===== src/rtl/rescale_pkg.sv =====
// Shared defaults, FSM state encoding and divider iteration count for pixel_rescaler.
package rescale_pkg;

  localparam int unsigned NB_PIXEL_DEF = 19;
  localparam int unsigned NB_OUT_DEF   = 8;
  localparam int unsigned NB_COUNT_DEF = 32;

  // One quotient bit per divider iteration
  localparam int unsigned DIV_ITERS = NB_OUT_DEF;

  typedef enum logic [1:0] {
    IDLE = 2'd0,
    RUN  = 2'd1,
    DIV  = 2'd2,
    OUT  = 2'd3
  } state_e;

endpackage


===== src/rtl/seq_divider.sv =====
// Restoring sequential divider: Q_W iterations, one quotient bit per cycle.
// The numerator must satisfy num < den * 2^Q_W so the quotient fits Q_W bits.
// done_o is high during the final iteration cycle; quot_o is complete after
// the following clock edge. A zero divisor yields a zero quotient.
module seq_divider
  import rescale_pkg::*;
#(
  parameter int unsigned DEN_W = NB_PIXEL_DEF + 1,
  parameter int unsigned Q_W   = DIV_ITERS
) (
  input  logic                   clk_i,
  input  logic                   rst_ni,
  input  logic                   start_i,
  input  logic [DEN_W+Q_W-1:0]   num_i,
  input  logic [DEN_W-1:0]       den_i,
  output logic                   busy_o,
  output logic                   done_o,
  output logic [Q_W-1:0]         quot_o
);

  localparam int unsigned REM_W = DEN_W + 1;
  localparam int unsigned CNT_W = $clog2(Q_W + 1);

  logic [REM_W-1:0] rem_q, rem_d;
  logic [Q_W-1:0]   low_q, low_d;
  logic [Q_W-1:0]   quot_q, quot_d;
  logic [DEN_W-1:0] den_q, den_d;
  logic [CNT_W-1:0] cnt_q, cnt_d;
  logic             busy_q, busy_d;
  logic             done_q, done_d;
  logic [REM_W-1:0] trial;

  // Load on start, otherwise shift in one numerator bit and trial-subtract
  always_comb begin
    rem_d  = rem_q;
    low_d  = low_q;
    quot_d = quot_q;
    den_d  = den_q;
    cnt_d  = cnt_q;
    trial  = {rem_q[REM_W-2:0], low_q[Q_W-1]};
    if (start_i) begin
      rem_d  = REM_W'(num_i[DEN_W+Q_W-1:Q_W]);
      low_d  = num_i[Q_W-1:0];
      den_d  = den_i;
      quot_d = '0;
      cnt_d  = CNT_W'(Q_W);
    end else if (cnt_q != '0) begin
      low_d = low_q << 1;
      cnt_d = cnt_q - CNT_W'(1);
      if ((den_q != '0) && (trial >= REM_W'(den_q))) begin
        rem_d  = trial - REM_W'(den_q);
        quot_d = Q_W'({quot_q, 1'b1});
      end else begin
        rem_d  = trial;
        quot_d = Q_W'({quot_q, 1'b0});
      end
    end
    busy_d = (cnt_d != '0);
    done_d = (cnt_d == CNT_W'(1));
  end

  // Divider state registers with synchronous active-low reset
  always_ff @(posedge clk_i) begin
    if (!rst_ni) begin
      rem_q  <= '0;
      low_q  <= '0;
      quot_q <= '0;
      den_q  <= '0;
      cnt_q  <= '0;
      busy_q <= 1'b0;
      done_q <= 1'b0;
    end else begin
      rem_q  <= rem_d;
      low_q  <= low_d;
      quot_q <= quot_d;
      den_q  <= den_d;
      cnt_q  <= cnt_d;
      busy_q <= busy_d;
      done_q <= done_d;
    end
  end

  assign busy_o = busy_q;
  assign done_o = done_q;
  assign quot_o = quot_q;

endmodule


===== src/rtl/pixel_rescaler.sv =====
// Rescales signed convolution values into [0, 2^NB_OUT-1] using the frame
// min/max: pixel = floor((conv-min) * full_scale / (max-min)), clamped.
// Optional macro RESCALE_ROUND_EN: adds floor(range/2) to the numerator so the
// result rounds to nearest instead of truncating.
module pixel_rescaler
  import rescale_pkg::*;
#(
  parameter int unsigned NB_PIXEL = NB_PIXEL_DEF,
  parameter int unsigned NB_OUT   = NB_OUT_DEF,
  parameter int unsigned NB_COUNT = NB_COUNT_DEF
) (
  input  logic                       clock,
  input  logic                       reset,
  input  logic signed [NB_PIXEL-1:0] i_maxValue,
  input  logic signed [NB_PIXEL-1:0] i_minValue,
  input  logic                       i_endSignal,
  input  logic [NB_COUNT-1:0]        i_imageSize,
  input  logic                       i_valid,
  input  logic signed [NB_PIXEL-1:0] i_convValue,
  output logic                       o_ready,
  output logic [NB_OUT-1:0]          o_pixel,
  output logic                       o_valid,
  output logic                       o_done
);

  localparam int unsigned RNG_W = NB_PIXEL + 1;
  localparam int unsigned DIF_W = NB_PIXEL + 2;
  localparam int unsigned NUM_W = RNG_W + NB_OUT;

  state_e                      state_q, state_d;
  logic signed [NB_PIXEL-1:0]  min_q, min_d;
  logic [RNG_W-1:0]            range_q, range_d;
  logic [NB_COUNT-1:0]         size_q, size_d;
  logic [NB_COUNT-1:0]         count_q, count_d;
  logic                        ready_q, ready_d;
  logic                        valid_q, valid_d;
  logic                        done_q, done_d;
  logic                        div_start;
  logic                        div_busy;
  logic                        div_done;
  logic signed [DIF_W-1:0]     diff;
  logic [RNG_W-1:0]            opnd;
  logic [NUM_W-1:0]            num;

  // Clamp conv-min into [0, range] and form the scaled numerator
  always_comb begin
    diff = {{2{i_convValue[NB_PIXEL-1]}}, i_convValue} - {{2{min_q[NB_PIXEL-1]}}, min_q};
    if (diff[DIF_W-1]) begin
      opnd = '0;
    end else if (diff > {1'b0, range_q}) begin
      opnd = range_q;
    end else begin
      opnd = diff[RNG_W-1:0];
    end
    num = {opnd, {NB_OUT{1'b0}}} - NUM_W'(opnd);
`ifdef RESCALE_ROUND_EN
    num = num + NUM_W'(range_q >> 1);
`endif
  end

  // Frame/pixel control: next state and registered outputs
  always_comb begin
    state_d   = state_q;
    min_d     = min_q;
    range_d   = range_q;
    size_d    = size_q;
    count_d   = count_q;
    valid_d   = 1'b0;
    done_d    = 1'b0;
    div_start = 1'b0;
    case (state_q)
      IDLE: begin
        if (i_endSignal) begin
          min_d   = i_minValue;
          range_d = {i_maxValue[NB_PIXEL-1], i_maxValue} - {i_minValue[NB_PIXEL-1], i_minValue};
          size_d  = i_imageSize;
          count_d = '0;
          if (i_imageSize == '0) begin
            done_d = 1'b1;
          end else begin
            state_d = RUN;
          end
        end
      end
      RUN: begin
        if (i_valid && ready_q) begin
          div_start = 1'b1;
          state_d   = DIV;
        end
      end
      DIV: begin
        if (div_busy && div_done) begin
          state_d = OUT;
          valid_d = 1'b1;
          done_d  = ((count_q + NB_COUNT'(1)) == size_q);
        end
      end
      OUT: begin
        count_d = count_q + NB_COUNT'(1);
        state_d = (count_d == size_q) ? IDLE : RUN;
      end
      default: state_d = IDLE;
    endcase
    ready_d = (state_d == RUN);
  end

  // Control and output registers with synchronous active-low reset
  always_ff @(posedge clock) begin
    if (!reset) begin
      state_q <= IDLE;
      min_q   <= '0;
      range_q <= '0;
      size_q  <= '0;
      count_q <= '0;
      ready_q <= 1'b0;
      valid_q <= 1'b0;
      done_q  <= 1'b0;
    end else begin
      state_q <= state_d;
      min_q   <= min_d;
      range_q <= range_d;
      size_q  <= size_d;
      count_q <= count_d;
      ready_q <= ready_d;
      valid_q <= valid_d;
      done_q  <= done_d;
    end
  end

  seq_divider #(
    .DEN_W (RNG_W),
    .Q_W   (NB_OUT)
  ) u_div (
    .clk_i   (clock),
    .rst_ni  (reset),
    .start_i (div_start),
    .num_i   (num),
    .den_i   (range_q),
    .busy_o  (div_busy),
    .done_o  (div_done),
    .quot_o  (o_pixel)
  );

  assign o_ready = ready_q;
  assign o_valid = valid_q;
  assign o_done  = done_q;

endmodule


===== config.mk =====
export PLATFORM = asap7
export DESIGN_NAME = pixel_rescaler
export DESIGN_NICKNAME = d
export VERILOG_FILES = /design/src/rtl/rescale_pkg.sv /design/src/rtl/seq_divider.sv /design/src/rtl/pixel_rescaler.sv
export SDC_FILE = /design/constraint.sdc
export NUM_CORES = 1
export LEC_CHECK = 0
export CAP_MARGIN = 20
export CORE_UTILIZATION = 25
export CORNER = TC
export CTS_CLUSTER_SIZE = 10
export DETAILED_ROUTE_END_ITERATION = 6
export DONT_BUFFER_PORTS = 1
export PLACE_DENSITY = 0.47
export SYNTH_ARGS = -nofsm -noshare
export SYNTH_HDL_FRONTEND = slang
export SYNTH_SLANG_ARGS = --single-unit

===== constraint.sdc =====
# times in ps, capacitances in fF
create_clock -name clock -period 2780 [get_ports clock]
set_input_delay 417 -clock clock [delete_from_list [all_inputs] [get_ports clock]]
set_output_delay 417 -clock clock [all_outputs]
set_load 2 [all_outputs]

==> results of run 1 <==
per-stage QoR:
step                      hold slack [ps]  cells  utilization (%)
final                               66.69   1917            26.34
after global routing                69.08   1917            26.34
after CTS                           67.33   1917            26.34
after detailed placement            69.60   1886            25.40
after global placement              69.64   1886            25.40
after floorplan                     65.57   1709                -
cell type report:
cell class                      count  area [um^2]  area share [%]
Clock buffer                       20        6.022           2.724
Inverter                          143        6.255           2.829
Clock inverter                     11        1.881          0.8508
Timing Repair Buffer                8       0.6998          0.3166
Multi-Input combinational cell   1297        148.8           67.32
Tap cell                          268        7.815           3.535
Sequential cell                   170        49.57           22.42
worst paths after layout:
path / startpoint / to / slack [ps]
setup / recovery: i_convValue[0] / u_div.rem_q[13] / 1457
hold / removal: u_div.cnt_q[1] / u_div.busy_o / 67
setup reg to reg: min_q[0] / u_div.rem_q[13] / 1712
hold reg to reg: u_div.cnt_q[1] / u_div.busy_o / 67
report_power, final:
part	switching (mW)	total [mW]	internal (mW)
combinational	0.0938	0.192	0.0977
clock	0.0358	0.0847	0.0489
sequential	0.0107	0.0981	0.0873
placed cells by master, fill, tap and decap left out, types with 13 or more instances in the layout:
master and count:
XOR2x2 66, AND2x2 69, NOR2x1 76, AO21x1 95
AND4x1 27, XNOR2x2 110, OA211x2 139, NAND3x1 19
OR5x1 13, AOI211x1 17, OR4x1 33, OR2x2 47
OAI21x1 26, INVx1 143, AND3x1 70, OA21x2 83
AOI21x1 36, OR3x1 53, MAJx2 53, BUFx16f 16
AO221x1 26, NAND2x1 148, DFFHQNx1 170, FAx1 16
sequential cells by signal, summed over array words and instances (netlist names), 2 cells and up:
register and count:
u_div.rem_q 20, state_q 2, size_q 32, count_q 32, u_div.quot_o 8, range_q 20
u_div.low_q 8, u_div.den_q 20, min_q 19, u_div.cnt_q 4
metal layers:
metal  GRT usage, %  part of all wire, %  wire, um  up-vias
M1                -                    -         -     5888
M2            14.84                   42      2219     8557
M3            12.70                   47      2492      654
M4            2.434                  6.9       364      114
M5            1.697                  3.3       171        2
M6                0                 0.25        13        0
M7                0                    0         0        -
cell families (layout without fill, tap and decap cells):
| kind of cell | count (synthesis) | in the layout |
|---|---|---|
| AO/OA/AOI/OAI | 479 | 479 |
| XOR/XNOR | 178 | 178 |
| adder cells (fa/ha/maj) | 69 | 69 |
| buffers and inverters | 242 | 182 |
| flip-flops | 170 | 170 |
| AND/OR/NAND/NOR | 571 | 571 |
worst max-delay path, stage by stage:
cell and delay (ps):
NOR2x1 9, FAx1 33, AO21x1 32, AO211x2 36, AND4x1 47, OAI21x1 24
NAND2x1 22, MAJx2 26, MAJx2 23, INVx1 11, FAx1 21, BUFx3 64
INVx1 88, OR4x1 68, AO31x2 29, AO211x2 43, AO22x1 65, NAND2x1 56
OA211x2 49, XNOR2x2 42, OA21x2 30, OR3x1 40, OA211x2 45, XNOR2x1 24
OA211x2 32
==> out/results.ini, run 1 <==
[clock_network]
clock_latency_ps=85
cts_tree=done
clk_path_buf_depth=2
clk_pin_slew_ps=14
cts_root_buf=BUFx8
htree_levels=4
cts_setup_buffers=0
ctsHoldBuffers=0
cts_buffers=17
post_cts_resized=0
clock-sinks=170

[synth]
synthAdderAreaFrac_pct=4.823
yosysUniqueCellTypes=40
synth_xor_area_share_pct=13.49
synth_area_um2=211.9
synth_comb_area_leader=compound AO/OA/AOI/OAI gates
synth-compound-area-share_pct=26.79
syn-num-nets=1818
synth_top_area_share_pct=23.39
synth_seq_cells=170
yosysWarnings=1
netlist_instances=1709
synthTopCellsByArea=DFFHQNx1, XNOR2x2, OA211x2, NAND2x1, XOR2x2
yosys-top-cells-count=DFFHQNx1, NAND2x1, INVx1
synth_ff_type=DFFHQNx1
synth-seq-area-share_pct=23.39
avgSynthCellArea_um2=0.1240
yosysMostFrequentCell=DFFHQNx1
yosys.area_share.simple_pct=25.13
async_reset_ff_share_pct=0
yosysTopAreaCell=DFFHQNx1

[place]
place_congestion=0.5706
place_worst_setup_slack_ps=1384
hpwl_mm=3.974
io_buffer_count=0
dpl-instance-area_um2=213.2

[hold_path]
hold_class=reg -> reg
holdPathStages=1

[worst_setup_path]
cp.arrival_ps=1391
end_kind=flip-flop
critPathMaxFanout=37
worstSetupPathType=in -> reg
start_kind=primary input
worstPathRequired_ps=2848
reg2regPathDepth=25

[cells_and_area]
syn_to_final_growth_pct=4.321
drive_above_1_share_pct=38.63
diodes=0
num-nets-final=1746
fin_area_um2=221.1
fillers=3714

[pwr]
p_leak_nw=185.8
p_per_area_mw_per_mm2=1694
power_mw=0.3744
ir_worst_vdd_mv=0.5390

[sta]
fmax_ghz=0.7561
hold_viol=0
maxSlewHeadroom_pct=26.35
report.final.slew_viol_count=0
setup_slack_ps=1457
fin_crit_sh_pct=47.57
worst_slew_pin_slew_ps=235.7
period_minus_slack_ps=1323
setup_viol=0
tns_ps=0
fin_skew_ps=8.839
rsz0062_at_grt=false

[grt]
grt_overflow_total=0
grt_pass1_vias=13721
grt_max_degree=146
grt_pass1_wl_mm=7.836
grt_usage_pct=6.494

[route]
drc_errors=0
dr.pass1.iters=4
drt-initial-drc-count=372
via_per_inst=7.937
wire_per_inst_um=2.744
drtAntennaViolNets=0
num_vias=15215
wl_mm=5.261

[floorplan]
die_y_um=31.11
dieArea_um2=968.0
num_rows=107
io_pins=104
start_util_pct=25.25
core_um2=839.3
die_x_um=31.11

[flow_run]
drv_cap=0

[status]
status=complete, no violations

Note: power is estimated with default switching activity, not from simulation.
==> inputs of run 2 (changes only) <==
Settings changed: ABC_AREA from default to 1.
Clock period 2780 ps to 1260 ps, I/O delays scaled along.
==> out/results.ini, run 2 <==
[cells_and_area]
num-nets-final=1891
layout_common_cells=INVx1, NAND2x1, NOR2x1, DFFHQNx1, AOI21x1
reg_top3=count_q: 32 flops, size_q: 32 flops
drive_above_1_share_pct=26.18
syn_to_final_growth_pct=6.141
post-route-util_pct=26.71
multiInputGateArea_um2=147.8
layout_commonest_cell=INVx1
diodes=0
fin_area_um2=227.6
stdcell_count=2066
seq_area_um2=49.57
fillers=3857

[clock_network]
cts_root_buf=BUFx8
cts_tree=done
htree_levels=4
clock_latency_ps=94
clock-sinks=170
ctsHoldBuffers=0
clk_pin_slew_ps=15
clk_path_buf_depth=2
cts_buffers=17
cts_setup_buffers=0
post_cts_resized=0

[sta]
maxSlewHeadroom_pct=19.19
period_minus_slack_ps=1039
hold_viol=0
hold_slack_ps=58.25
setup_viol=0
fin_skew_ps=18.13
report.final.slew_viol_count=0
fin_crit_sh_pct=82.46
fmax_ghz=0.9625
worst_slew_pin_slew_ps=258.6
rsz0062_at_grt=false
setup_slack_ps=221.1
tns_ps=0

[worst_setup_path]
slowest_delay_ps=95
end_kind=flip-flop
critPathMaxFanout=15
start_kind=primary input
timing.rr.start=min_q[0]
worstSetupPathType=in -> reg
worstPathRequired_ps=1321
cp.arrival_ps=1099
startpoint=i_convValue[0]
crit_slowest_cell=OAI21x1

[route]
dr.pass1.iters=5
wire_per_inst_um=2.484
dr_wl_m4_um=319
drt-initial-drc-count=236
num_vias=14958
wl_m3_mm=2.500
wl_mm=5.132
drc_errors=0
drtAntennaViolNets=0
highest_layer=M5
via_per_inst=7.240
m2_length_mm=2.197

[synth]
yosysWarnings=1
yosysTopAreaCell=DFFHQNx1
synth_ff_type=DFFHQNx1
yosysMostFrequentCell=INVx1
yosys-top-cells-count=INVx1, NAND2x1, NOR2x1
avgSynthCellArea_um2=0.1175
yosysUniqueCellTypes=43
synth_top_area_share_pct=23.12
synth_area_um2=214.4
synthTopCellsByArea=DFFHQNx1, AOI21x1, NAND2x1, XOR2x2, NOR2x1
syn-num-nets=1934
synth_seq_cells=170
netlist_instances=1825
async_reset_ff_share_pct=0
synth-seq-area-share_pct=23.12

[floorplan]
num_rows=108
core_um2=851.9
die_y_um=31.28
dieArea_um2=978.6
io_pins=104
start_util_pct=25.17
die_x_um=31.28

[grt]
grt_max_degree=118
grt_usage_pct=6.425
grt_pass1_vias=14037
grt_pass1_wl_mm=7.781
grt_overflow_total=0

[place]
dpl-instance-area_um2=217.5
io_buffer_count=0
place_congestion=0.5651
place_worst_setup_slack_ps=146.7
dp_cells=2034
hpwl_mm=4.028

[hold_path]
hold_class=reg -> reg
hold_start=range_q[19]

[pwr]
p_int_mw=0.4836
switching_share_pct=43.89
pwr-share-seq_pct=24.2
ir_worst_vdd_mv=1.454
p_per_area_mw_per_mm2=3789
clkPwrFrac_pct=22.9
p_leak_nw=186.4
power_mw=0.8621
p_sw_mw=0.3784
p_comb_share_pct=52.9

[status]
status=complete, no violations

[flow_run]
drv_cap=0

==> run 2: cell count changes after synthesis, sizes merged, moves of 42 or more <==
| cell | before | now |
|---|---|---|
| AOI21 | 36 | 157 |
| NAND2 | 148 | 194 |
| MAJ | 53 | 2 |
| OAI21 | 26 | 89 |
| OR2 | 47 | 5 |
| XNOR2 | 112 | 46 |
| NOR2 | 76 | 183 |
| AND3 | 70 | 24 |
| OA211 | 139 | 41 |
| INV | 143 | 258 |
==> run 2: cell families (layout without fill, tap and decap cells) <==
kind of cell / count (synthesis) / after routing / synth area share, %
XOR/XNOR: 147 / 147 / 11.02
flip-flops: 170 / 170 / 23.12
buffers and inverters: 327 / 297 / 7.916
adder cells (fa/ha/maj): 18 / 18 / 1.646
AND/OR/NAND/NOR: 590 / 590 / 26.71
AO/OA/AOI/OAI: 573 / 573 / 29.58
==> run 2: power by group through the flow <==
stage                     Clock [mW]  Sequential (mW)  Combinational, mW
after CTS                      0.200            0.209              0.458
after detailed placement           0            0.214              0.457
after global routing           0.206            0.210              0.480
after global placement             0            0.214              0.455
after floorplan                    0            0.210              0.417
final                          0.197            0.209              0.456
==> run 2: worst paths after layout <==
kind / to / cells after the start / slack, ps
worst min register to register: range_q[19] / 1 / 58
worst min-delay path: range_q[19] / 1 / 58
worst max-delay path: u_div.rem_q[11] / 32 / 221
worst max register to register: u_div.rem_q[11] / 32 / 240
==> run 2: final cells by class <==
class | count | share of cell area [%]
Sequential cell | 170 | 21.79
Inverter | 258 | 5.023
Multi-Input combinational cell | 1328 | 64.97
Timing Repair Buffer | 7 | 0.3204
Clock buffer | 17 | 2.332
Tap cell | 271 | 3.473
Clock inverter | 15 | 2.095
==> run 2: critical path, delay by kind of cell <==
kind	cells	cell delay (ps)
buffers and inverters	4	116
XOR/XNOR	1	34
AO/OA/AOI/OAI	14	402
AND/OR/NAND/NOR	11	226
adder cells (fa/ha/maj)	2	120
==> run 2: routing by layer <==
layer,global-route usage [%],vias to the layer above
M7,0,-
M6,0,0
M5,1.472,0
M4,1.989,83
M3,12.91,542
M2,14.87,8417
M1,-,5916
==> inputs of run 3 (changes only) <==
Settings changed: PLACE_DENSITY 0.47 to 0.48.
Clock period 1260 ps to 950 ps, I/O delays scaled along.
==> out/results.ini, run 3 (synthesized netlist as in run 2, its figures left out) <==
[floorplan]
die_y_um=31.28
dieArea_um2=978.6
die_x_um=31.28
start_util_pct=25.17
num_rows=108
core_um2=851.9
io_pins=104

[clock_network]
clock-sinks=170
cts_root_buf=BUFx8
post_cts_resized=0
ctsHoldBuffers=0
cts_buffers=17
cts_setup_buffers=0
clk_pin_slew_ps=17
cts_tree=done
htree_levels=4
clock_latency_ps=93
clk_path_buf_depth=2

[worst_setup_path]
worstSetupPathType=reg -> reg
worstPathRequired_ps=1010
crit_slowest_cell=FAx1
start_kind=flip-flop
cp.arrival_ps=963
end_kind=flip-flop
critPathMaxFanout=13
crit_top_cell=NAND2x1
slowest_delay_ps=67

[sta]
maxSlewHeadroom_pct=28.01
setup_viol=0
worst_slew_pin_slew_ps=230.4
hold_viol=0
fin_skew_ps=17.38
fmax_ghz=1.108
fin_crit_sh_pct=95.00
report.final.slew_viol_count=0
period_minus_slack_ps=902.5
rsz0062_at_grt=false

[route]
drtAntennaViolNets=0
wl_mm=5.084
num_vias=14870
drc_errors=0
drt-initial-drc-count=274
dr.pass1.iters=3
via_per_inst=7.166
wire_per_inst_um=2.450

[grt]
grt_max_degree=118
grt_pass1_vias=13894
grt_usage_pct=6.350
grt_pass1_wl_mm=7.678
grt_overflow_total=0

[status]
status=complete, no violations

[cells_and_area]
fillers=3940
layout_commonest_cell=INVx1
reg_top3=count_q: 32 flops, size_q: 32 flops
stdcell_count=2075
drive_above_1_share_pct=26.55
num-nets-final=1901
diodes=0
seq_area_um2=49.57
syn_to_final_growth_pct=5.876
layout_common_cells=INVx1, NAND2x1, NOR2x1, DFFHQNx1, AOI21x1
multiInputGateArea_um2=147.9

[place]
io_buffer_count=0
dp_cells=2044
place_congestion=0.5564
hpwl_mm=4.020

[pwr]
ir_worst_vdd_mv=2.386
p_per_area_mw_per_mm2=5076
p_leak_nw=188.5
power_mw=1.152

[hold_path]
hold_class=in -> reg

[flow_run]
drv_cap=0

-- run 3: cell count changes in the layout (fill, tap and decap cells not counted), sizes merged --
cell	before	now
BUF	24	39
CKINVDC	12	3
INV	261	264
-- run 3: worst paths after layout --
kind | startpoint | to | slack (ps) | cells past startpoint
worst max-delay path | min_q[0] | u_div.rem_q[11] | 48 | 33
worst min-delay path | i_minValue[1] | min_q[1] | 56 | 1
worst min register to register | u_div.den_q[19] | u_div.den_q[19] | 60 | 1
worst max register to register | min_q[0] | u_div.rem_q[11] | 48 | 33
-- run 3: area by class of cell --
type	instances	area share, %
Multi-Input combinational cell	1328	65.16
Sequential cell	170	21.84
Inverter	258	5.030
Tap cell	271	3.482
Clock buffer	22	3.038
Clock inverter	9	0.7451
Timing Repair Buffer	17	0.7066
-- run 3: metrics by stage --
step	cell area [um^2]	utilization (%)	hold slack, ps	setup slack [ps]	TNS [ps]
floorplan	214.4	-	53.99	26.19	0
global placement	218.3	25.63	60.36	1.987	0
detailed placement	218.3	25.63	61.65	-7.252	-7.252
CTS	226.9	26.64	54.11	47.44	0
global route	227.0	26.64	51.54	3.658	0
finish	227.0	26.64	56.35	47.53	0
-- run 3: where the power goes --
part           switching [mW]  total [mW]  internal (mW)
Combinational           0.351       0.606          0.255
Clock                   0.106       0.269          0.163
Sequential             0.0250       0.277          0.252
Total                   0.482        1.15          0.670
-- run 3: worst max-delay path: cells and delay by family, from the launching register on --
kind / cells / cell delay (ps)
adder cells (fa/ha/maj): 2 / 106
XOR/XNOR: 2 / 83
flip-flops: 1 / 66
AND/OR/NAND/NOR: 12 / 248
AO/OA/AOI/OAI: 12 / 253
buffers and inverters: 5 / 105
-- run 3: routing by layer --
metal,wire (um),up-vias,GRT usage (%)
M4,319,96,1.930
M2,2143,8328,14.52
M5,119,0,1.468
M3,2502,514,12.92
M6,0,0,0
M1,-,5932,-
M7,0,-,0
